`config.mk`:
```
export PLATFORM = ihp-sg13g2
export DESIGN_NAME = lse_simd_4x6b
export DESIGN_NICKNAME = d
export VERILOG_FILES = /design/src/rtl/lse_simd_pkg.sv /design/src/rtl/lse_lane_6b.sv /design/src/rtl/lse_simd_4x6b.sv
export SDC_FILE = /design/constraint.sdc
export NUM_CORES = 1
export LEC_CHECK = 0
export BUFFER_PORTS_ARGS = -buffer_cell sg13g2_buf_1
export CAP_MARGIN = 40
export CORE_MARGIN = 18
export CORE_UTILIZATION = 39
export DETAILED_ROUTE_END_ITERATION = 10
export PLACE_DENSITY = 0.71
export RECOVER_POWER = 25
export SYNTH_ARGS = -nofsm -noshare
export SYNTH_HDL_FRONTEND = slang
export SYNTH_HIERARCHICAL = 1
export SYNTH_SLANG_ARGS = --single-unit
export TNS_END_PERCENT = 30
```
`constraint.sdc`:
```
create_clock -name clk -period 2.2 [get_ports clk]
set_input_delay 0.44 -clock clk [delete_from_list [all_inputs] [get_ports clk]]
set_output_delay 0.44 -clock clk [all_outputs]
set_load 0.01 [all_outputs]
```
`src/rtl/lse_simd_pkg.sv`:
```
// Shared constants and types for the 4-lane 6-bit log-sum-exp SIMD unit.
package lse_simd_pkg;

  localparam int LANE_W = 6;
  localparam int LANE_N = 4;
  localparam logic [LANE_W-1:0] NEG_INF = 6'h20;
  localparam logic [LANE_W-1:0] SAT_MAX = 6'h3F;

  typedef enum logic [1:0] {
    PE_LSE     = 2'b00,
    PE_MAX     = 2'b01,
    PE_MIN     = 2'b10,
    PE_LSE_ALT = 2'b11
  } pe_mode_e;

  function automatic logic [LANE_W-1:0] sat_add(input logic [LANE_W-1:0] m,
                                                 input logic [6:0] corr);
    logic [7:0] sum;
    sum = {2'b00, m} + {1'b0, corr};
    return (sum > {2'b00, SAT_MAX}) ? SAT_MAX : sum[LANE_W-1:0];
  endfunction

endpackage

```
`src/rtl/lse_lane_6b.sv`:
```
// One SIMD lane: stage 1 captures max/min/diff and sentinel handling,
// stage 2 applies the LUT correction and mode select.
module lse_lane_6b
  import lse_simd_pkg::*;
#(
  parameter int LUT_SIZE      = 16,
  parameter int LUT_PRECISION = 10
) (
  input  logic                     clk,
  input  logic                     rst,
  input  logic                     en_s1,
  input  logic                     en_s2,
  input  logic [LANE_W-1:0]        x,
  input  logic [LANE_W-1:0]        y,
  input  pe_mode_e                 mode,
  input  logic [LUT_PRECISION-1:0] lut_table [LUT_SIZE],
  output logic [LANE_W-1:0]        res
);

  localparam int IW = (LUT_SIZE > 1) ? $clog2(LUT_SIZE) : 1;

  logic [LANE_W-1:0] m_d, m_q, mn_d, mn_q, d_d, d_q, pass_d, pass_q, res_d, res_q;
  logic              spec_d, spec_q;
  pe_mode_e          mode_d, mode_q;

  logic                     x_inf, y_inf, x_ge;
  logic [IW-1:0]            idx;
  logic [LUT_PRECISION-1:0] entry;
  logic [6:0]               corr;

  always_comb begin
    x_inf  = (x == NEG_INF);
    y_inf  = (y == NEG_INF);
    x_ge   = (x >= y);
    m_d    = m_q;
    mn_d   = mn_q;
    d_d    = d_q;
    spec_d = spec_q;
    pass_d = pass_q;
    mode_d = mode_q;
    if (en_s1) begin
      m_d    = x_ge ? x : y;
      mn_d   = x_ge ? y : x;
      d_d    = x_ge ? (x - y) : (y - x);
      spec_d = x_inf | y_inf;
      // Sentinel pass-through: y when x is NEG_INF (covers both-NEG_INF), else x.
      pass_d = x_inf ? y : x;
      mode_d = mode;
    end
  end

  always_comb begin
    idx   = d_q[IW-1:0];
    entry = (32'(d_q) < LUT_SIZE) ? lut_table[idx] : '0;
    corr  = 7'(entry >> 8);
    res_d = res_q;
    if (en_s2) begin
      if (spec_q) begin
        res_d = pass_q;
      end else begin
        case (mode_q)
          PE_MAX:  res_d = m_q;
          PE_MIN:  res_d = mn_q;
          default: res_d = sat_add(m_q, corr);
        endcase
      end
    end
  end

  always_ff @(posedge clk or negedge rst) begin
    if (!rst) begin
      m_q    <= '0;
      mn_q   <= '0;
      d_q    <= '0;
      spec_q <= 1'b0;
      pass_q <= '0;
      mode_q <= PE_LSE;
      res_q  <= '0;
    end else begin
      m_q    <= m_d;
      mn_q   <= mn_d;
      d_q    <= d_d;
      spec_q <= spec_d;
      pass_q <= pass_d;
      mode_q <= mode_d;
      res_q  <= res_d;
    end
  end

  assign res = res_q;

endmodule

```
`src/rtl/lse_simd_4x6b.sv`:
```
// Four independent log-sum-exp lanes with a 2-cycle valid pipeline.
module lse_simd_4x6b
  import lse_simd_pkg::*;
#(
  parameter int LUT_SIZE      = 16,
  parameter int LUT_PRECISION = 10,
  parameter int CHANNEL_WIDTH = 6,
  parameter int DATA_WIDTH    = 24
) (
  input  logic                     clk,
  input  logic                     rst,
  input  logic                     enable,
  input  logic [DATA_WIDTH-1:0]    x_in,
  input  logic [DATA_WIDTH-1:0]    y_in,
  input  logic [1:0]               pe_mode,
  input  logic [LUT_PRECISION-1:0] lut_table [LUT_SIZE],
  output logic [DATA_WIDTH-1:0]    result,
  output logic                     valid_out
);

  logic valid_s1_d, valid_s1_q, valid_out_d, valid_out_q;

  always_comb begin
    valid_s1_d  = enable;
    valid_out_d = valid_s1_q;
  end

  always_ff @(posedge clk or negedge rst) begin
    if (!rst) begin
      valid_s1_q  <= 1'b0;
      valid_out_q <= 1'b0;
    end else begin
      valid_s1_q  <= valid_s1_d;
      valid_out_q <= valid_out_d;
    end
  end

  for (genvar k = 0; k < LANE_N; k++) begin : g_lane
    lse_lane_6b #(
      .LUT_SIZE      (LUT_SIZE),
      .LUT_PRECISION (LUT_PRECISION)
    ) u_lane (
      .clk       (clk),
      .rst       (rst),
      .en_s1     (enable),
      .en_s2     (valid_s1_q),
      .x         (x_in[k*CHANNEL_WIDTH +: CHANNEL_WIDTH]),
      .y         (y_in[k*CHANNEL_WIDTH +: CHANNEL_WIDTH]),
      .mode      (pe_mode_e'(pe_mode)),
      .lut_table (lut_table),
      .res       (result[k*CHANNEL_WIDTH +: CHANNEL_WIDTH])
    );
  end

  assign valid_out = valid_out_q;

endmodule

```
==> results.cfg, run 1 <==
[sta]
setup_viol = 0
drv_fanout = 1
period_share_pct = 87.6
worst_hold_slack_ns = 0.301
finalHoldViolations = 0
worst_clock_skew_ns = 0.00678
fin_crit_ns = 1.93
fmax_ghz = 0.519
worstMarginPinSlew_ns = 0.325
slew_headroom_pct = 87.0
rsz0062_at_grt = no
slew_viol_final = 0
setup_tns_ns = 0

[hold_path]
hp-class = reg2reg
min_from = g_lane[1].u_lane/pass_q[3]
min_to = g_lane[1].u_lane/pass_q[3]
hold_depth = 2

[clock_tree]
cts_setup_buffers = 0
clock-sinks = 134
cts.clk_slew.worst_paths_ns = 0.03
clkLatencyLatePin_ns = 0.37
cts_resized = 0
clock_path_buffers = 3
numCtsBuffers = 49
postCtsHoldBufs = 0
cts.htree.levels = 5
cts_root_buffer = buf_8
cts_tree = done

[yosys]
synth_nets = 1519
synth_warnings = 7
ys_ff_latch = 134
synth.distinct_cells = 35
ys_seq_area_share_pct = 33.3
avgSynthCellArea_um2 = 15.1
synth_cells = 1306
synth_area_leader_cell = dfrbpq_1
synthFlopType = dfrbpq_1
netlist_area_um2 = 19700
yosys-top-cells-area = dfrbpq_1 33%, mux2_1 12%, a21oi_1 6.3%, o21ai_1 4.2%, nand2_1 4.1%
synth.top_cell.area_share_pct = 33.3

[drt]
ant_nets = 0
routed_wl_mm = 42.8
drtPass1Iterations = 5
wl_metal2_mm = 22.9
wl_metal3_mm = 17.3
wl_per_cell_um = 27.9
viasPerCell = 6.76
drc_errors = 0
vias = 10400
drtIter0Drc = 713
dr_wl_metal4_mm = 2.55

[power_and_ir_drop]
ir_drop_mv = 15.7
p_per_area_nw_per_um2 = 400
cellLeakagePower_nw = 1860

[global_route]
antenna_found_initial = 0
grt_usage_pct = 8.16
grt_max_degree = 17
grt_pass1_vias = 10100
grt_remaining_overflow = 0
grt_pass1_wl_mm = 66.9

[place]
routabilityCongestion = 0.484
hpwl_mm = 33.7
place_area_um2 = 20600
dp.cells = 1477
io_buffers = 109

[cells_and_area]
final_cells = 1532
design_area_um2 = 22100
drive_gt1_share_pct = 7.64
syn2layout_area_growth_pct = 12.4
finalNetCount = 1741
antenna_cells = 0

[floorplanning]
rows = 59
dieArea_um2 = 68000
coreArea_um2 = 50000
die_x_um = 261
start_util_pct = 39.4
die-height_um = 261
pin_count = 238
taps = 0

[critical_path]
start_kind = flip-flop
reg2reg_from = g_lane[1].u_lane/d_q[2]
worst-r2r-cell-count = 9
arrival_ns = 2.18
required_ns = 2.46
path_class = reg2reg
worst_setup_path_end_kind = flip-flop
critPathMaxFanout = 8
reg2reg_setup_slack_ns = 0.27
timing.rr.end = g_lane[1].u_lane/res[4]

[outcome]
violations = max-fanout violations
status = finished with violations

[run]
maxCapViolations = 0
## worst max path at each step
stage / from / end / slack [ns] / depth (start not counted)
after global routing: g_lane[0].u_lane/d_q[2] / g_lane[0].u_lane/res[5] / 0.15 / 9
after CTS: g_lane[1].u_lane/d_q[2] / g_lane[1].u_lane/res[1] / 0.29 / 9
final: g_lane[1].u_lane/d_q[2] / g_lane[1].u_lane/res[4] / 0.27 / 9
after floorplan: y_in[2] / g_lane[0].u_lane/m_q[4] / 0.40 / 10
after global placement: lut_table[28] / g_lane[1].u_lane/res[4] / 0.18 / 9
after detailed placement: y_in[1] / g_lane[0].u_lane/d_q[4] / 0.15 / 9
## stage by stage
step                      utilization, %  setup slack [ns]  total power [W]
after floorplan                        -             0.397          0.00528
after global placement              41.3             0.182          0.00570
after detailed placement            41.3             0.148          0.00574
after CTS                           44.3             0.293          0.00887
after global routing                44.3             0.151          0.00921
final                               44.3             0.272          0.00885
## flip-flops by register name, summed over array words and instances, names as in the netlist
register	cells
g_lane.u_lane/m_q	24
g_lane.u_lane/res	24
g_lane.u_lane/mn_q	24
g_lane.u_lane/pass_q	24
g_lane.u_lane/mode_q	8
g_lane.u_lane/d_q	24
valid_out_d	1
g_lane.u_lane/spec_q	4
valid_out	1
## power breakdown
part           internal (W)  switching (W)
sequential          0.00367       0.000193
clock               0.00216       0.000946
combinational      0.000922       0.000952
total               0.00675        0.00209
## kinds of logic after synthesis
group / count (synthesis) / share of synthesized area, %
simple gates: 524 / 23.6
compound gates: 312 / 16.1
flops: 134 / 33.3
mux: 188 / 19.7
buf+inv: 136 / 6.41
xor+xnor: 12 / 0.884
## critical path: stages (launching register included)
cell	delay [ns]
dfrbpq_1	0.22
buf_1	0.24
mux4_1	0.23
nand2b_1	0.09
nand3b_1	0.15
a21oi_1	0.17
a21oi_1	0.22
nor4_2	0.20
mux2_1	0.20
a21o_1	0.11
## cell usage in the layout (no fill, tap or decap), drive strengths merged
cell type / count
a21o: 20
a21oi: 136
a221oi: 40
a22oi: 24
and2: 24
and3: 8
and4: 4
buf: 296
dfrbpq: 134
inv: 66
mux2: 168
mux4: 20
nand2: 112
nand2b: 52
nand3: 44
nand3b: 16
nand4: 8
nor2: 108
nor2b: 72
nor3: 24
nor4: 16
o21ai: 92
or2: 20
or3: 8
or4: 8
xnor2: 12
## synth_stat cells (12+ instances only)
cell,n
inv_1,56
nor2_1,104
nor3_1,24
nor4_1,12
nor2b_1,68
nand2_1,112
a221oi_1,40
xnor2_1,12
o21ai_1,92
nand3b_1,16
buf_8,20
mux4_1,20
dfrbpq_1,134
a21o_1,20
mux2_1,128
and2_1,24
buf_1,40
a21oi_1,136
or2_1,20
mux2_2,40
a22oi_1,24
nand3_1,44
buf_2,12
nand2b_1,52
## routing by layer
metal	global-route usage (%)	share of wire [%]
Metal3	11.7	41
Metal2	21.6	54
Metal5	0	0
Metal4	0.494	6.0
## layout make-up
cell class / instances / area [µm²]
Fill cell: 3069 / 27800
Clock buffer: 49 / 1500
Multi-Input combinational cell: 1036 / 11900
Clock inverter: 6 / 32.7
Timing Repair Buffer: 247 / 1830
Inverter: 60 / 334
Sequential cell: 134 / 6560
Power figures use the tool's default switching activity.
==> run 2: changes to the inputs <==
CORE_ASPECT_RATIO = 0.5   (was not set)
==> results.cfg, run 2 (synthesized netlist as in run 1, its figures left out) <==
[outcome]
status = finished with violations
violations = max-fanout violations

[drt]
vias = 10200
routed_wl_mm = 41.2
viasPerCell = 6.64
drtIter0Drc = 583
wl_per_cell_um = 26.9
ant_nets = 0
drc_errors = 0
drtPass1Iterations = 5

[cells_and_area]
antenna_cells = 0
drive_gt1_share_pct = 7.82
syn2layout_area_growth_pct = 16.2
final_cells = 1534
final_cell_mix = 238 x buf_1, 136 x a21oi_1, 134 x dfrbpq_1
layout_commonest_cell = buf_1
finalNetCount = 1743

[clock_tree]
cts.htree.levels = 5
clock_path_buffers = 3
cts.clk_slew.worst_paths_ns = 0.02
cts_setup_buffers = 0
cts_resized = 0
cts_root_buffer = buf_16
clock-sinks = 134
cts_tree = done
postCtsHoldBufs = 0
numCtsBuffers = 49
clkLatencyLatePin_ns = 0.29

[floorplanning]
die-height_um = 195
dieArea_um2 = 69000
die_x_um = 354
taps = 0
start_util_pct = 40.1
coreArea_um2 = 49200
rows = 41
pin_count = 238

[sta]
finalHoldViolations = 0
rsz0062_at_grt = no
period_share_pct = 89.6
slew_headroom_pct = 87.8
slew_viol_final = 0
worst_clock_skew_ns = 0.00318
drv_fanout = 1
fmax_ghz = 0.507
setup_viol = 0
fin_crit_ns = 1.97
worstMarginPinSlew_ns = 0.306
setup_tns_ns = 0

[power_and_ir_drop]
p_per_area_nw_per_um2 = 440
ir_drop_mv = 15.4
cellLeakagePower_nw = 1800
pwr-share-seq_pct = 38.4
pwr-share-clk_pct = 42.9
p_sw_share_pct = 22.2
combPwrFrac_pct = 18.7
p_int_w = 0.00783
power_w = 0.0101
power_switching_w = 0.00223

[place]
routabilityCongestion = 0.455
io_buffers = 109
hpwl_mm = 31.8
dp.cells = 1479

[critical_path]
critPathMaxFanout = 8
path_class = reg2reg
cpMaxStageDelayCell = dfrbpq_1
path_delay_family = compound AO/OA/AOI/OAI gates
required_ns = 2.37
start_kind = flip-flop
cp_slowest_stage_delay_ns = 0.30
arrival_ns = 2.14
worst_setup_path_end_kind = flip-flop
crit_chain = buf_1 -> mux4_1 -> nand2b_1 -> nand3b_1 -> a21oi_1 -> a21oi_1 -> nor4_2 -> mux2_1 -> a21o_1
crit_top_cell = a21oi_1
crit_buf_inv = 1

[global_route]
grt_remaining_overflow = 0
grt_pass1_vias = 9959
grt_pass1_wl_mm = 64.6
antenna_found_initial = 0
grt_max_degree = 17
grt_usage_pct = 7.63

[hold_path]
hp-class = reg2reg

[run]
maxCapViolations = 0
run 2: path summary, 6_finish.rpt:
check | cells after the start | to | slack (ns) | from
worst max-delay path | 9 | g_lane[2].u_lane/res[4] | 0.23 | g_lane[2].u_lane/d_q[2]
worst min-delay path | 2 | g_lane[2].u_lane/pass_q[0] | 0.30 | g_lane[2].u_lane/pass_q[0]
worst max register to register | 9 | g_lane[2].u_lane/res[4] | 0.23 | g_lane[2].u_lane/d_q[2]
worst min register to register | 2 | g_lane[2].u_lane/pass_q[0] | 0.30 | g_lane[2].u_lane/pass_q[0]
max in group asynchronous | 3 | g_lane[3].u_lane/m_q[4] | 1.19 | rst
min in group asynchronous | 2 | g_lane[3].u_lane/mode_q[1] | 0.63 | rst
run 2: area by class of cell:
cell class	instances	area, µm²
fillers	2867	26300
multi-input cells	1036	11900
flip-flops and latches	134	6560
clock buffers	49	2220
repair buffers	249	1860
inverters	60	334
clock inverters	6	32.7
run 2: through the flow:
| step | hold WS [ns] | area (µm²) | setup WS, ns | util [%] |
|---|---|---|---|---|
| 2_1_floorplan | 0.278 | 19700 | 0.397 | - |
| 3_3_place_gp | 0.290 | 20700 | 0.199 | 42.0 |
| 3_5_place_dp | 0.291 | 20700 | 0.161 | 42.0 |
| 4_1_cts | 0.299 | 22900 | 0.265 | 46.6 |
| 5_1_grt | 0.310 | 22900 | 0.0697 | 46.6 |
| 6_report | 0.300 | 22900 | 0.229 | 46.6 |
run 2: power by group through the flow:
stage	clock (W)	combinational, W	sequential, W
CTS	0.00433	0.00188	0.00387
detailed placement	0	0.00186	0.00388
finish	0.00432	0.00188	0.00387
floorplan	0	0.00146	0.00382
global route	0.00446	0.00206	0.00391
global placement	0	0.00184	0.00388
run 2: layer usage:
layer   up-vias  GRT usage [%]  wire length, µm  share of wire (%)
Metal1     5248              -                -                  -
Metal3      313           11.3            16800                 41
Metal4        6          0.209             1830                4.5
Metal2     4613           19.9            22600                 55
Metal5        -              0               48               0.12
run 2: worst register-to-register path: stages (launching register included):
cell,delay (ns)
dfrbpq_1,0.30
buf_1,0.20
mux4_1,0.19
nand2b_1,0.08
nand3b_1,0.14
a21oi_1,0.20
a21oi_1,0.24
nor4_2,0.19
mux2_1,0.20
a21o_1,0.11
==> run 3: changes to the inputs <==
CORE_MARGIN = not set   (was 18)
PLACE_DENSITY = not set   (was 0.71)
PLACE_DENSITY_LB_ADDON = 0.12   (was not set)
SETUP_SLACK_MARGIN = 0.3   (was not set)
==> results.cfg, run 3 (synthesized netlist as in run 1, its figures left out) <==
[drt]
drc_errors = 0
wl_per_cell_um = 28.5
vias = 10100
drtIter0Drc = 555
routed_wl_mm = 44.0
drtPass1Iterations = 5
ant_nets = 0
viasPerCell = 6.55

[sta]
finalHoldViolations = 0
fin_crit_ns = 1.83
worstMarginPinSlew_ns = 0.336
slew_viol_final = 0
setup_tns_ns = 0
period_share_pct = 83.3
drv_fanout = 1
worst_clock_skew_ns = 0.0115
slew_headroom_pct = 86.6
setup_viol = 0
fmax_ghz = 0.546
rsz0062_at_grt = yes
worst_hold_slack_ns = 0.297

[global_route]
grt_pass1_vias = 10500
grt_usage_pct = 8.36
antenna_found_initial = 0
grt_remaining_overflow = 0
grt_max_degree = 17
grt_pass1_wl_mm = 68.5

[floorplanning]
rows = 41
coreArea_um2 = 49200
taps = 0
die_x_um = 353
start_util_pct = 40.1
die-height_um = 194
pin_count = 238
dieArea_um2 = 68400

[critical_path]
required_ns = 2.37
setup.worst_path.start = g_lane[0].u_lane/d_q[2]
reg2reg_from = g_lane[0].u_lane/d_q[2]
worst_setup_path_end_kind = flip-flop
critPathMaxFanout = 8
path_class = reg2reg
start_kind = flip-flop
arrival_ns = 2.00

[hold_path]
min_from = g_lane[3].u_lane/pass_q[3]
hp-class = reg2reg

[place]
routabilityCongestion = 0.463
io_buffers = 109
place_area_um2 = 20700
hpwl_mm = 34.9

[cells_and_area]
layout_commonest_cell = buf_1
drive_gt1_share_pct = 8.69
finalNetCount = 1751
final_cell_mix = 240 x buf_1, 132 x a21oi_1, 132 x dfrbpq_1
antenna_cells = 0
design_area_um2 = 23000
syn2layout_area_growth_pct = 16.8
n_fill_cell = 2972

[clock_tree]
numCtsBuffers = 49
clock_path_buffers = 3
cts.htree.levels = 5
cts.clk_slew.worst_paths_ns = 0.02
cts_root_buffer = buf_16
clkLatencyLatePin_ns = 0.30
cts_tree = done
clock-sinks = 134
postCtsHoldBufs = 0

[power_and_ir_drop]
ir_drop_mv = 7.04
cellLeakagePower_nw = 1770
p_per_area_nw_per_um2 = 440

[run]
maxCapViolations = 0

[outcome]
status = finished with violations
violations = max-fanout violations
==> run 3: changes by cell type in the layout (fill, tap and decap cells not counted) <==
cell and change:
a21oi_1 -4, a21oi_2 +4, buf_1 +2, buf_2 +4
buf_8 +2, dfrbpq_1 -2, dfrbpq_2 +2, nor2_1 -2
nor2_2 +2
==> run 3: critical path: stages, from the launching register on <==
cell	delay, ns
dfrbpq_1	0.20
buf_1	0.21
mux2_1	0.21
mux4_1	0.23
mux2_1	0.17
a221oi_1	0.16
buf_2	0.13
o21ai_1	0.06
a22oi_1	0.10
nand3_1	0.12
a21o_1	0.13
==> run 3: timing repair <==
action / CTS / global route
setup endpoints to repair: 9 / 16
setup buffers: 0 / 3
cloned: 0 / 0
resized for setup: 2 / 9
pin swaps: 0 / 2
==> run 3: cell type report <==
type	instances	area (µm²)	share of cell area (%)
sequential	134	6570	28.5
clock buffer	49	2220	9.65
clock inverter	6	32.7	0.142
timing repair buffer	257	1960	8.51
multi-input combinational	1036	11900	51.7
inverter	60	334	1.45
==> run 3: path summary, 6_finish.rpt <==
| kind | endpoint | slack [ns] | cells past startpoint |
|---|---|---|---|
| max in group asynchronous | g_lane[1].u_lane/pass_q[0] | 0.97 | 4 |
| min | g_lane[3].u_lane/pass_q[3] | 0.30 | 2 |
| min reg2reg | g_lane[3].u_lane/pass_q[3] | 0.30 | 2 |
| min in group asynchronous | g_lane[3].u_lane/res[2] | 0.70 | 2 |
| max reg2reg | g_lane[0].u_lane/res[1] | 0.37 | 10 |
| max | g_lane[0].u_lane/res[1] | 0.37 | 10 |
==> run 3: routing by layer <==
layer   global-route usage, %  up-vias  wire length, µm
Metal5                      0        -               11
Metal3                   13.7      171            19900
Metal2                   20.5     4649            23200
Metal4                      0        2              869
Metal1                      -     5273                -
==> run 3: per-stage QoR <==
step           setup WS, ns  power (W)  std cells  util (%)
3_3_place_gp          0.156    0.00576       1484      42.1
3_5_place_dp          0.137    0.00580       1484      42.1
4_1_cts               0.268     0.0102       1539      46.7
6_report              0.368     0.0101       1542      46.8
2_1_floorplan         0.397    0.00528       1306         -
5_1_grt               0.267     0.0105       1542      46.8
==> run 3: where the power goes <==
group	internal [W]	switching, W
logic	0.000948	0.000970
registers	0.00368	0.000206
clock network	0.00323	0.00110
